**config.mk**
```make
export PLATFORM = ihp-sg13g2
export DESIGN_NAME = seq_mul_flat
export DESIGN_NICKNAME = d
export VERILOG_FILES = /design/src/rtl/seq_mul_pkg.sv /design/src/rtl/seq_mul_if.sv /design/src/rtl/seq_mul_pp_row.sv /design/src/rtl/seq_mul.sv /design/src/flat_wrapper.sv
export SDC_FILE = /design/constraint.sdc
export NUM_CORES = 1
export LEC_CHECK = 0
export BUFFER_PORTS_ARGS = -buffer_cell sg13g2_buf_2
export CORE_MARGIN = 25
export CORE_UTILIZATION = 67
export DETAILED_ROUTE_END_ITERATION = 16
export PLACE_DENSITY_LB_ADDON = 0.3
export SYNTH_ARGS = -nofsm -noshare
export SYNTH_HDL_FRONTEND = slang
export SYNTH_SLANG_ARGS = --single-unit
```
**constraint.sdc**
```tcl
create_clock -name clk -period 6.75 [get_ports clk]
set_clock_uncertainty 0.2 [all_clocks]
set_input_delay 0.675 -clock clk [delete_from_list [all_inputs] [get_ports clk]]
set_output_delay 0.675 -clock clk [all_outputs]
set_load 0.03 [all_outputs]
```
**src/rtl/seq_mul_pkg.sv**
```systemverilog
// Shared definitions for the sequential multiplier.
//   state_t    : controller states (IDLE, CALC, DONE)
//   nsteps()   : number of DIGIT-bit slices of b in a WIDTH-bit operand (WIDTH/DIGIT)
//   cnt_width(): width of the step counter, clog2(NSTEPS) with a minimum of 1
package seq_mul_pkg;

    typedef enum logic [1:0] {
        IDLE,
        CALC,
        DONE
    } state_t;

    function automatic int unsigned nsteps(input int unsigned width, input int unsigned digit);
        return width / digit;
    endfunction

    function automatic int unsigned cnt_width(input int unsigned n);
        return (n > 1) ? $clog2(n) : 1;
    endfunction

endpackage

```
**src/rtl/seq_mul_if.sv**
```systemverilog
// Operand / product handshake bundle for seq_mul.
//   in_valid, in_ready     : operand handshake (master -> slave)
//   a, b, signed_mode      : operands and mode, sampled on in_valid & in_ready
//   out_valid, out_ready   : product handshake (slave -> master)
//   m                      : 2*WIDTH-bit product
// master = producer/consumer side, slave = the multiplier.
interface seq_mul_if #(
    parameter int unsigned WIDTH = 8
);
    logic                   in_valid;
    logic                   in_ready;
    logic [WIDTH-1:0]       a;
    logic [WIDTH-1:0]       b;
    logic                   signed_mode;
    logic                   out_valid;
    logic                   out_ready;
    logic [2*WIDTH-1:0]     m;

    modport master (
        output in_valid, a, b, signed_mode, out_ready,
        input  in_ready, out_valid, m
    );

    modport slave (
        input  in_valid, a, b, signed_mode, out_ready,
        output in_ready, out_valid, m
    );
endinterface

```
**src/rtl/seq_mul_pp_row.sv**
```systemverilog
// pp_row: combinational unsigned WIDTH x DIGIT partial-product row.
//   a : WIDTH-bit unsigned multiplicand
//   d : DIGIT-bit unsigned slice of the multiplier
//   p : WIDTH+DIGIT-bit product a * d (always fits, no truncation)
module pp_row #(
    parameter int unsigned WIDTH = 8,
    parameter int unsigned DIGIT = 4
) (
    input  logic [WIDTH-1:0]       a,
    input  logic [DIGIT-1:0]       d,
    output logic [WIDTH+DIGIT-1:0] p
);

    assign p = {{DIGIT{1'b0}}, a} * {{WIDTH{1'b0}}, d};

endmodule

```
**src/rtl/seq_mul.sv**
```systemverilog
// seq_mul: iterative WIDTH x WIDTH multiplier, one DIGIT-bit slice of b per cycle.
// Signed operation is done on magnitudes with the sign restored at the end.
//   clk : system clock, rising edge
//   rst : asynchronous active-high reset, discards any operation in flight
//   bus : seq_mul_if slave port (operand in, product out, valid/ready on each)
// Latency from operand accept to out_valid is WIDTH/DIGIT cycles.
module seq_mul
    import seq_mul_pkg::*;
#(
    parameter int unsigned WIDTH = 8,
    parameter int unsigned DIGIT = 4
) (
    input  logic       clk,
    input  logic       rst,
    seq_mul_if.slave   bus
);

    localparam int unsigned NSTEPS = nsteps(WIDTH, DIGIT);
    localparam int unsigned CW     = cnt_width(NSTEPS);
    localparam int unsigned PW     = 2 * WIDTH;

    if (DIGIT < 1 || (WIDTH % DIGIT) != 0) begin : g_bad_cfg
        $fatal(1, "seq_mul: DIGIT must be >= 1 and divide WIDTH");
    end

    state_t                 state;
    logic [WIDTH-1:0]       mag_a;
    logic [WIDTH-1:0]       mag_b;
    logic                   neg;
    logic [CW-1:0]          step;
    logic [PW-1:0]          acc;
    logic [PW-1:0]          m_r;
    logic                   in_ready_r;
    logic                   out_valid_r;

    logic [WIDTH-1:0]       abs_a;
    logic [WIDTH-1:0]       abs_b;
    logic [DIGIT-1:0]       b_slice;
    logic [WIDTH+DIGIT-1:0] pp;
    logic [PW-1:0]          acc_next;

    // Negating the most negative value wraps back onto itself, which read
    // as unsigned is exactly its magnitude 2^(WIDTH-1).
    assign abs_a = (bus.signed_mode && bus.a[WIDTH-1]) ? -bus.a : bus.a;
    assign abs_b = (bus.signed_mode && bus.b[WIDTH-1]) ? -bus.b : bus.b;

    assign b_slice = DIGIT'(mag_b >> (step * DIGIT));

    pp_row #(
        .WIDTH (WIDTH),
        .DIGIT (DIGIT)
    ) u_pp_row (
        .a (mag_a),
        .d (b_slice),
        .p (pp)
    );

    assign acc_next = acc + (PW'(pp) << (step * DIGIT));

    always_ff @(posedge clk or posedge rst) begin
        if (rst) begin
            state       <= IDLE;
            mag_a       <= '0;
            mag_b       <= '0;
            neg         <= 1'b0;
            step        <= '0;
            acc         <= '0;
            m_r         <= '0;
            in_ready_r  <= 1'b1;
            out_valid_r <= 1'b0;
        end else begin
            case (state)
                IDLE: begin
                    if (bus.in_valid) begin
                        mag_a      <= abs_a;
                        mag_b      <= abs_b;
                        neg        <= bus.signed_mode & (bus.a[WIDTH-1] ^ bus.b[WIDTH-1]);
                        acc        <= '0;
                        step       <= '0;
                        in_ready_r <= 1'b0;
                        state      <= CALC;
                    end
                end
                CALC: begin
                    acc  <= acc_next;
                    step <= step + 1'b1;
                    if (step == CW'(NSTEPS - 1)) begin
                        m_r         <= neg ? -acc_next : acc_next;
                        out_valid_r <= 1'b1;
                        state       <= DONE;
                    end
                end
                DONE: begin
                    if (bus.out_ready) begin
                        out_valid_r <= 1'b0;
                        in_ready_r  <= 1'b1;
                        state       <= IDLE;
                    end
                end
                default: state <= IDLE;
            endcase
        end
    end

    assign bus.in_ready  = in_ready_r;
    assign bus.out_valid = out_valid_r;
    assign bus.m         = m_r;

endmodule

```
**src/flat_wrapper.sv**
```systemverilog
// flat-port wrapper written by rule: the top's interface ports become plain ports
module seq_mul_flat import seq_mul_pkg::*;
#(
    parameter int unsigned WIDTH = 8,
    parameter int unsigned DIGIT = 4
)
  (clk, rst, bus_in_valid, bus_a, bus_b, bus_signed_mode, bus_out_ready, bus_in_ready, bus_out_valid, bus_m);
  seq_mul_if #(.WIDTH(WIDTH)) bus_i ();
  input  logic clk;
  input  logic rst;
  input wire logic [$bits(bus_i.in_valid)-1:0] bus_in_valid;
  input wire logic [$bits(bus_i.a)-1:0] bus_a;
  input wire logic [$bits(bus_i.b)-1:0] bus_b;
  input wire logic [$bits(bus_i.signed_mode)-1:0] bus_signed_mode;
  input wire logic [$bits(bus_i.out_ready)-1:0] bus_out_ready;
  output wire logic [$bits(bus_i.in_ready)-1:0] bus_in_ready;
  output wire logic [$bits(bus_i.out_valid)-1:0] bus_out_valid;
  output wire logic [$bits(bus_i.m)-1:0] bus_m;
  assign bus_i.in_valid = bus_in_valid;
  assign bus_i.a = bus_a;
  assign bus_i.b = bus_b;
  assign bus_i.signed_mode = bus_signed_mode;
  assign bus_i.out_ready = bus_out_ready;
  assign bus_in_ready = bus_i.in_ready;
  assign bus_out_valid = bus_i.out_valid;
  assign bus_m = bus_i.m;
  seq_mul #(.WIDTH(WIDTH), .DIGIT(DIGIT)) u_core (.clk(clk), .rst(rst), .bus(bus_i));
endmodule
```
==> flow_summary.ini, run 1 <==
[grt]
grtUsageTotal_pct = 8.42
grt_pass1_vias = 4730
antenna_found_initial = 0
grt-ovfl-total = 0
grt_max_degree = 9
grt_pass1_wl_um = 29100

[routing]
drtPass1Iterations = 5
wl_per_cell_um = 23.2
drt_wl_total_um = 17700
route.metal4.wl_um = 1360
vias_per_cell = 6.80
drc = 0
route.metal3.wl_um = 6730
metal2_length_um = 9600
drt_iter0_drc = 399
antenna_left = 0
vias = 5185

[synthesis]
synthFlopType = dfrbpq_1
ys.warnings.count = 1
synth_cells = 726
synth_top_area_share_pct = 28.5
syn_area_per_cell_um2 = 12.8
synth_seq_area_share_pct = 28.5
ys_types = 35
synthesis.area_um2 = 9280
synthTopCellsByArea = dfrbpq_1 (29%), xnor2_1 (9.5%), o21ai_1 (8.9%), nand2_1 (8.3%), nor2_1 (4.3%)
post-synth-top-area-cell = dfrbpq_1
synth-seq-cells = 54
syn-num-nets = 747

[placed_design]
portBuffers = 38
hpwlAfterDp_um = 14600
globalplace.congestion = 0.510

[critical_path]
crit_fanout = 8
required_ps = 6660
ff2ff_setup_slack_ps = 1930
worstPathCellList = buf_1, mux2_1, buf_1, and2_1, a221oi_1, o21ai_1, a21oi_1, o21ai_1, a21oi_1, nor4_1, nor4_2, nand3_1, a22oi_1, and4_1, a21oi_1, a21oi_1, o21ai_1, o21ai_1, a21oi_2, xnor2_1, a21oi_2, xnor2_1, xnor2_1, o21ai_1
crit_buf_inv = 2
cp_slowest_cell = a221oi_1
critPathTopFamily = compound AO/OA/AOI/OAI gates
max_stage_delay_ps = 310
cp-end-kind = flip-flop
start_kind = flip-flop
cp_data_arrival_time_ps = 4730
cpMostUsedCell = o21ai_1
critPathKind = flip-flop to flip-flop

[finish]
diodes = 0
fin_nets = 784
final.fill_count = 652
layout_commonest_cell = nand2_1
layout-drive-gt1-share_pct = 6.95
synthToLayoutAreaGrowth_pct = 3.01
final_cell_mix = nand2_1 (106), o21ai_1 (91), xnor2_1 (61), nor2_1 (55), dfrbpq_1 (54)

[timing]
rsz0062_at_grt = false
drv_fanout = 0
max_freq_mhz = 207
worst_pin_slew_ps = 373
min_period_over_period_pct = 71.5
slew_headroom_pct = 85.1
tns_ps = 0
slew_viol_final = 0
setup_viol = 0
hold_viol_final = 0
period_minus_slack_ps = 4820

[die]
die_w_um = 168
row_count = 30
dieArea_um2 = 28100
die-height_um = 168
start_util_pct = 69.9
core_um2 = 13300
io_pins = 39
taps = 0

[clock_tree]
path_clk_slew_ps = 60
cts_setup_buffers = 0
cts-resized-gates = 0
clock_sinks = 54
cts_hold_buffers = 0
clk_path_buf_depth = 2
htree_num_levels = 3
cts_buffers = 9
cts_tree = built
clk_latency_ps = 240
cts_root_buf = buf_4

[worst_hold_path]
hold_path_class = flip-flop to flip-flop

[job]
cap_violations = 0

[outcome]
status = complete, no violations
-- tightest hold or removal path, stage by stage, from the launching register on --
cell,delay (ps)
dfrbpq_1,180
nand2_1,30
o21ai_1,40
-- state kept, by name, indices dropped and copies added (netlist names) --
name,count
u_core.acc,16
u_core.bus.in_ready,1
u_core.bus.m,16
u_core.bus.out_valid,1
u_core.mag_a,8
u_core.mag_b,8
u_core.neg,1
u_core.state,2
u_core.step,1
-- area by class of cell --
type                    instances  area, µm²  area share [%]
clock buffers                   9        131            1.37
clock inverters                 2       10.9           0.114
inverters                      34        185            1.94
multi-input cells             582       5930            62.0
flip-flops and latches         54       2650            27.7
repair buffers                 82        664            6.94
-- path summary, 6_finish.rpt --
kind | startpoint | endpoint | cells past startpoint
max | u_core.step | u_core.bus.m[15] | 24
min | u_core.bus.m[4] | u_core.bus.m[4] | 2
max reg2reg | u_core.step | u_core.bus.m[15] | 24
min reg2reg | u_core.bus.m[4] | u_core.bus.m[4] | 2
max in group asynchronous | rst | u_core.acc[8] | 5
min in group asynchronous | rst | u_core.bus.m[1] | 2
-- routing by layer --
metal / share of wire, % / track usage [%]
Metal3: 38 / 11.2
Metal5: 0.10 / 0
Metal4: 7.7 / 0.412
Metal2: 54 / 23.6
-- synthesized netlist by cell type, types with 9 or more instances --
library cell and n:
inv_1 34, mux2_1 14, dfrbpq_1 54, nand2b_1 17, o21ai_1 91, xor2_1 25, nand3_1 18, and2_1 18
nor2b_1 18, or2_1 14, nor4_1 9, nor2_1 55, nand2_1 106, xnor2_1 61, a221oi_1 18, a21oi_1 37
a22oi_1 21, nor3_1 16, buf_1 44
-- logic make-up (layout without fill, tap and decap cells) --
logic type	count (synthesis)	count (layout)	synth area share, %
simple gates	307	307	28.7
compound gates	174	174	18.8
flops	54	54	28.5
xor+xnor	86	86	13.4
buf+inv	90	127	7.66
mux	15	15	2.95
-- per-stage QoR --
| stage | hold WS (ps) | instance area [µm²] | utilization, % | worst slack [ps] | instances |
|---|---|---|---|---|---|
| finish | 88.0 | 9560 | 72.0 | 1930 | 763 |
| CTS | 89.9 | 9560 | 72.0 | 2060 | 763 |
| floorplan | 62.5 | 9280 | - | 2940 | 726 |
| detailed placement | 75.3 | 9420 | 70.9 | 2070 | 752 |
| global route | 113 | 9560 | 72.0 | 1470 | 763 |
| global placement | 73.8 | 9420 | 70.9 | 2360 | 752 |
Power of run 1 is not shown: default switching activity piles up to over one toggle a cycle in this logic, so the estimate is an artifact.
==> run 2: changes to the inputs <==
- CORE_UTILIZATION: 67 -> 63
- clock period: 6.75 -> 4.5 ns (I/O delays scaled with it)
==> run 2 against run 1 <==
Against the previous run: global-route usage is 0.34 points lower; hold slack worse by 3.0 ps; die area is 4.4% higher; clock-buffer cell count stayed put; core utilization is 2.7 points lower; critical path type unchanged; highest routed layer is now Metal4.
==> flow_summary.ini, run 2 (synthesized netlist as in run 1, its figures left out) <==
[outcome]
status = complete, no violations

[grt]
grt-ovfl-total = 0
grt_pass1_vias = 4723
grtUsagemetal4_pct = 0.373
grtUsageTotal_pct = 8.08
grtUsagemetal3_pct = 11.3
grt_pass1_wl_um = 28400
gr-max-usage-layer = Metal2
antenna_found_initial = 0
grt_max_degree = 9
metal2_usage_pct = 21.9

[clock_tree]
cts_tree = built
clk_path_buf_depth = 2
clock_sinks = 54
cts_hold_buffers = 0
cts_root_buf = buf_4
path_clk_slew_ps = 50
clk_latency_ps = 230
htree_num_levels = 3
cts_buffers = 9

[critical_path]
cp-end-kind = flip-flop
crit_fanout = 8
critPathLaunch = u_core.step
start_kind = flip-flop
r2r_start = u_core.step
critPathKind = flip-flop to flip-flop
required_ps = 4410
ff2ff_path_depth = 25
cp_data_arrival_time_ps = 4110

[timing]
slew_viol_final = 0
period_minus_slack_ps = 4200
drv_fanout = 0
tns_ps = 0
worst_pin_slew_ps = 343
setup_viol = 0
slew_headroom_pct = 86.3
hold_viol_final = 0
max_freq_mhz = 238
min_period_over_period_pct = 93.3

[die]
die_w_um = 171
start_util_pct = 65.7
dieArea_um2 = 29400
die-height_um = 171
taps = 0
core_um2 = 14100
row_count = 31
io_pins = 39

[finish]
synthToLayoutAreaGrowth_pct = 5.45
layout-drive-gt1-share_pct = 8.37
fin_nets = 810
final_cell_mix = nand2_1 (106), o21ai_1 (91), buf_1 (63), xnor2_1 (61), nor2_1 (55)
layout_commonest_cell = nand2_1
diodes = 0

[routing]
wl_per_cell_um = 22.5
antenna_left = 0
vias_per_cell = 6.52
drtPass1Iterations = 5
drt_wl_total_um = 17800
vias = 5144
drt_iter0_drc = 364
drc = 0

[worst_hold_path]
min_from = u_core.bus.m[5]
hold-path-cell-count = 2
hold_path_class = flip-flop to flip-flop

[job]
cap_violations = 0

[placed_design]
portBuffers = 38
hpwlAfterDp_um = 14300
globalplace.congestion = 0.487
run 2: cell types whose count changed in the layout (fill, tap and decap cells not counted), moves of 2 or more:
| cell | before | now |
|---|---|---|
| buf_1 | 44 | 63 |
| a21oi_1 | 37 | 35 |
| a21oi_2 | 2 | 4 |
| buf_2 | 38 | 45 |
run 2: cell type report:
type / count / area (µm²)
Clock buffer: 9 / 131
Fill cell: 727 / 4330
Sequential cell: 54 / 2650
Inverter: 34 / 185
Multi-Input combinational cell: 582 / 5950
Clock inverter: 2 / 10.9
Timing Repair Buffer: 108 / 865
run 2: metrics by stage:
stage | setup WS, ps | hold slack, ps | area (µm²) | utilization, % | instances
after floorplan | 686 | 62.5 | 9280 | - | 726
after global placement | 358 | 73.2 | 9450 | 67.0 | 756
after detailed placement | 91.9 | 75.7 | 9450 | 67.0 | 756
after CTS | 42.5 | 89.2 | 9600 | 68.0 | 767
after global routing | -38.4 | 107 | 9790 | 69.3 | 789
final | 301 | 85.0 | 9790 | 69.3 | 789
run 2: layer usage:
metal / share of wire, % / routed length (µm) / vias to the layer above
Metal1: - / - / 2640
Metal5: 0 / 0 / -
Metal3: 39 / 6920 / 204
Metal2: 55 / 9710 / 2300
Metal4: 6.3 / 1130 / 0
run 2: worst paths after layout:
kind / endpoint / slack [ps]
worst min register to register: u_core.bus.m[5] / 90
max in group asynchronous: u_core.mag_a[5] / 3040
worst min-delay path: u_core.bus.m[5] / 90
worst max register to register: u_core.bus.m[15] / 300
worst max-delay path: u_core.bus.m[15] / 300
min in group asynchronous: u_core.acc[1] / 350
run 2: timing repair:
item / 4_1_cts / 5_1_grt
resized for setup: 0 / 7
endpoints found under the setup margin: 0 / 4
setup buffers: 0 / 22
run 2: worst max-delay path, cell delays in order, from the launching register on:
cell and delay [ps]:
dfrbpq_1 220, mux2_1 230, buf_1 190, buf_2 160, nand4_1 120, a21oi_1 180, xor2_1 160, xnor2_1 120
or2_2 160, a21o_1 120, o21ai_1 70, nor4_2 190, buf_2 140, mux2_1 170, nand2b_1 160, and4_1 140
a221oi_1 160, a21oi_1 130, o21ai_1 170, o21ai_1 120, a21oi_2 170, xnor2_1 200, a21oi_2 100, xnor2_1 110
xnor2_1 100, o21ai_1 80
Power of run 2 is left out for the same reason.
==> run 3: changes to the inputs <==
- GPL_TIMING_DRIVEN: default -> 0
==> run 3 against run 2 <==
Against the previous run: wire length grew 20%; via count is 16% higher; hold slack improved by 3.4 ps; register-to-register slack lost 200 ps; core utilization rose by 6.3 points; global-route usage is 1.2 points higher; critical endpoint unchanged.
==> flow_summary.ini, run 3 (synthesized netlist as in run 1, its figures left out) <==
[timing]
rsz0062_at_grt = true
slew_headroom_pct = 86.3
tns_ps = 0
hold_viol_final = 0
setup_slack_ps = 101
period_minus_slack_ps = 4400
setup_viol = 0
max_freq_mhz = 227
worst_pin_slew_ps = 344
min_period_over_period_pct = 97.8
drv_fanout = 0
slew_viol_final = 0

[finish]
diodes = 0
synthToLayoutAreaGrowth_pct = 15.0
fin_nets = 894
final.fill_count = 663
layout_commonest_cell = buf_1
final_cell_mix = buf_1 (130), nand2_1 (105), o21ai_1 (91), xnor2_1 (61), nor2_1 (54)
layout-drive-gt1-share_pct = 10.9

[placed_design]
dp_slack_ps = -392
portBuffers = 37
globalplace.congestion = 0.488
hpwlAfterDp_um = 16500

[die]
core_um2 = 14100
taps = 0
start_util_pct = 65.7
die-height_um = 171
dieArea_um2 = 29400
die_w_um = 171
row_count = 31
io_pins = 39

[clock_tree]
cts_root_buf = buf_4
cts_tree = built
htree_num_levels = 3
clock_sinks = 54
cts_buffers = 9
cts_hold_buffers = 0
path_clk_slew_ps = 50
clk_latency_ps = 230
clk_path_buf_depth = 2

[routing]
route.metal3.wl_um = 8160
drtPass1Iterations = 4
drt_wl_total_um = 21300
wl_per_cell_um = 24.4
drc = 0
vias = 5951
antenna_left = 0
vias_per_cell = 6.82
metal2_length_um = 11000
route.metal4.wl_um = 2170
drt_iter0_drc = 526

[grt]
grt-ovfl-total = 0
grt_pass1_vias = 5128
grtUsageTotal_pct = 9.33
grt_max_degree = 9
antenna_found_initial = 0
grt_pass1_wl_um = 32500

[critical_path]
max_stage_delay_ps = 240
cp_data_arrival_time_ps = 4300
crit_buf_inv = 5
critPathKind = flip-flop to flip-flop
crit_fanout = 8
critPathTopFamily = compound AO/OA/AOI/OAI gates
start_kind = flip-flop
cp-end-kind = flip-flop
required_ps = 4400
ff2ff_path_depth = 27
cp_slowest_cell = a221oi_1
critical_path_depth = 27

[worst_hold_path]
hold-path-cell-count = 2
hold_path_class = flip-flop to flip-flop

[job]
cap_violations = 0

[outcome]
status = complete, no violations
==> run 3: what timing repair did <==
item,in CTS,in global routing
pin swaps,13,38
gates resized for setup,6,29
setup buffers,13,46
endpoints found under the setup margin,4,7
==> run 3: layer usage <==
metal,part of all wire [%],vias up,GRT usage [%]
Metal2,51,2700,25.6
Metal5,0.14,-,0
Metal4,10,7,0.326
Metal1,-,2808,-
Metal3,38,436,12.9
==> run 3: per-stage QoR <==
step	instance area [µm²]	util [%]	std cells	hold slack (ps)
after global routing	10700	75.6	873	107
final	10700	75.6	873	88.5
after CTS	10200	72.0	827	91.6
after floorplan	9280	-	726	62.5
after global placement	9620	68.1	763	69.8
after detailed placement	9910	70.2	803	75.7
==> run 3: layout make-up <==
type	instances	area, µm²	share of cell area (%)
Multi-Input combinational cell	582	6020	56.4
Sequential cell	54	2650	24.8
Timing Repair Buffer	136	1160	10.8
Buffer	56	526	4.93
Inverter	34	185	1.73
Clock buffer	9	131	1.22
Clock inverter	2	10.9	0.102
==> run 3: worst min-delay path: stages (launching register included) <==
cell and delay [ps]:
dfrbpq_1 180, nand2_1 30, o21ai_1 40
==> run 3: worst paths after layout <==
path,start,to,slack [ps]
worst max-delay path,u_core.step,u_core.bus.m[15],100
worst min-delay path,u_core.bus.m[3],u_core.bus.m[3],90
worst max register to register,u_core.step,u_core.bus.m[15],100
worst min register to register,u_core.bus.m[3],u_core.bus.m[3],90
max in group asynchronous,rst,u_core.state[0],2850
min in group asynchronous,rst,u_core.mag_b[7],420
Power of run 3 is left out for the same reason.
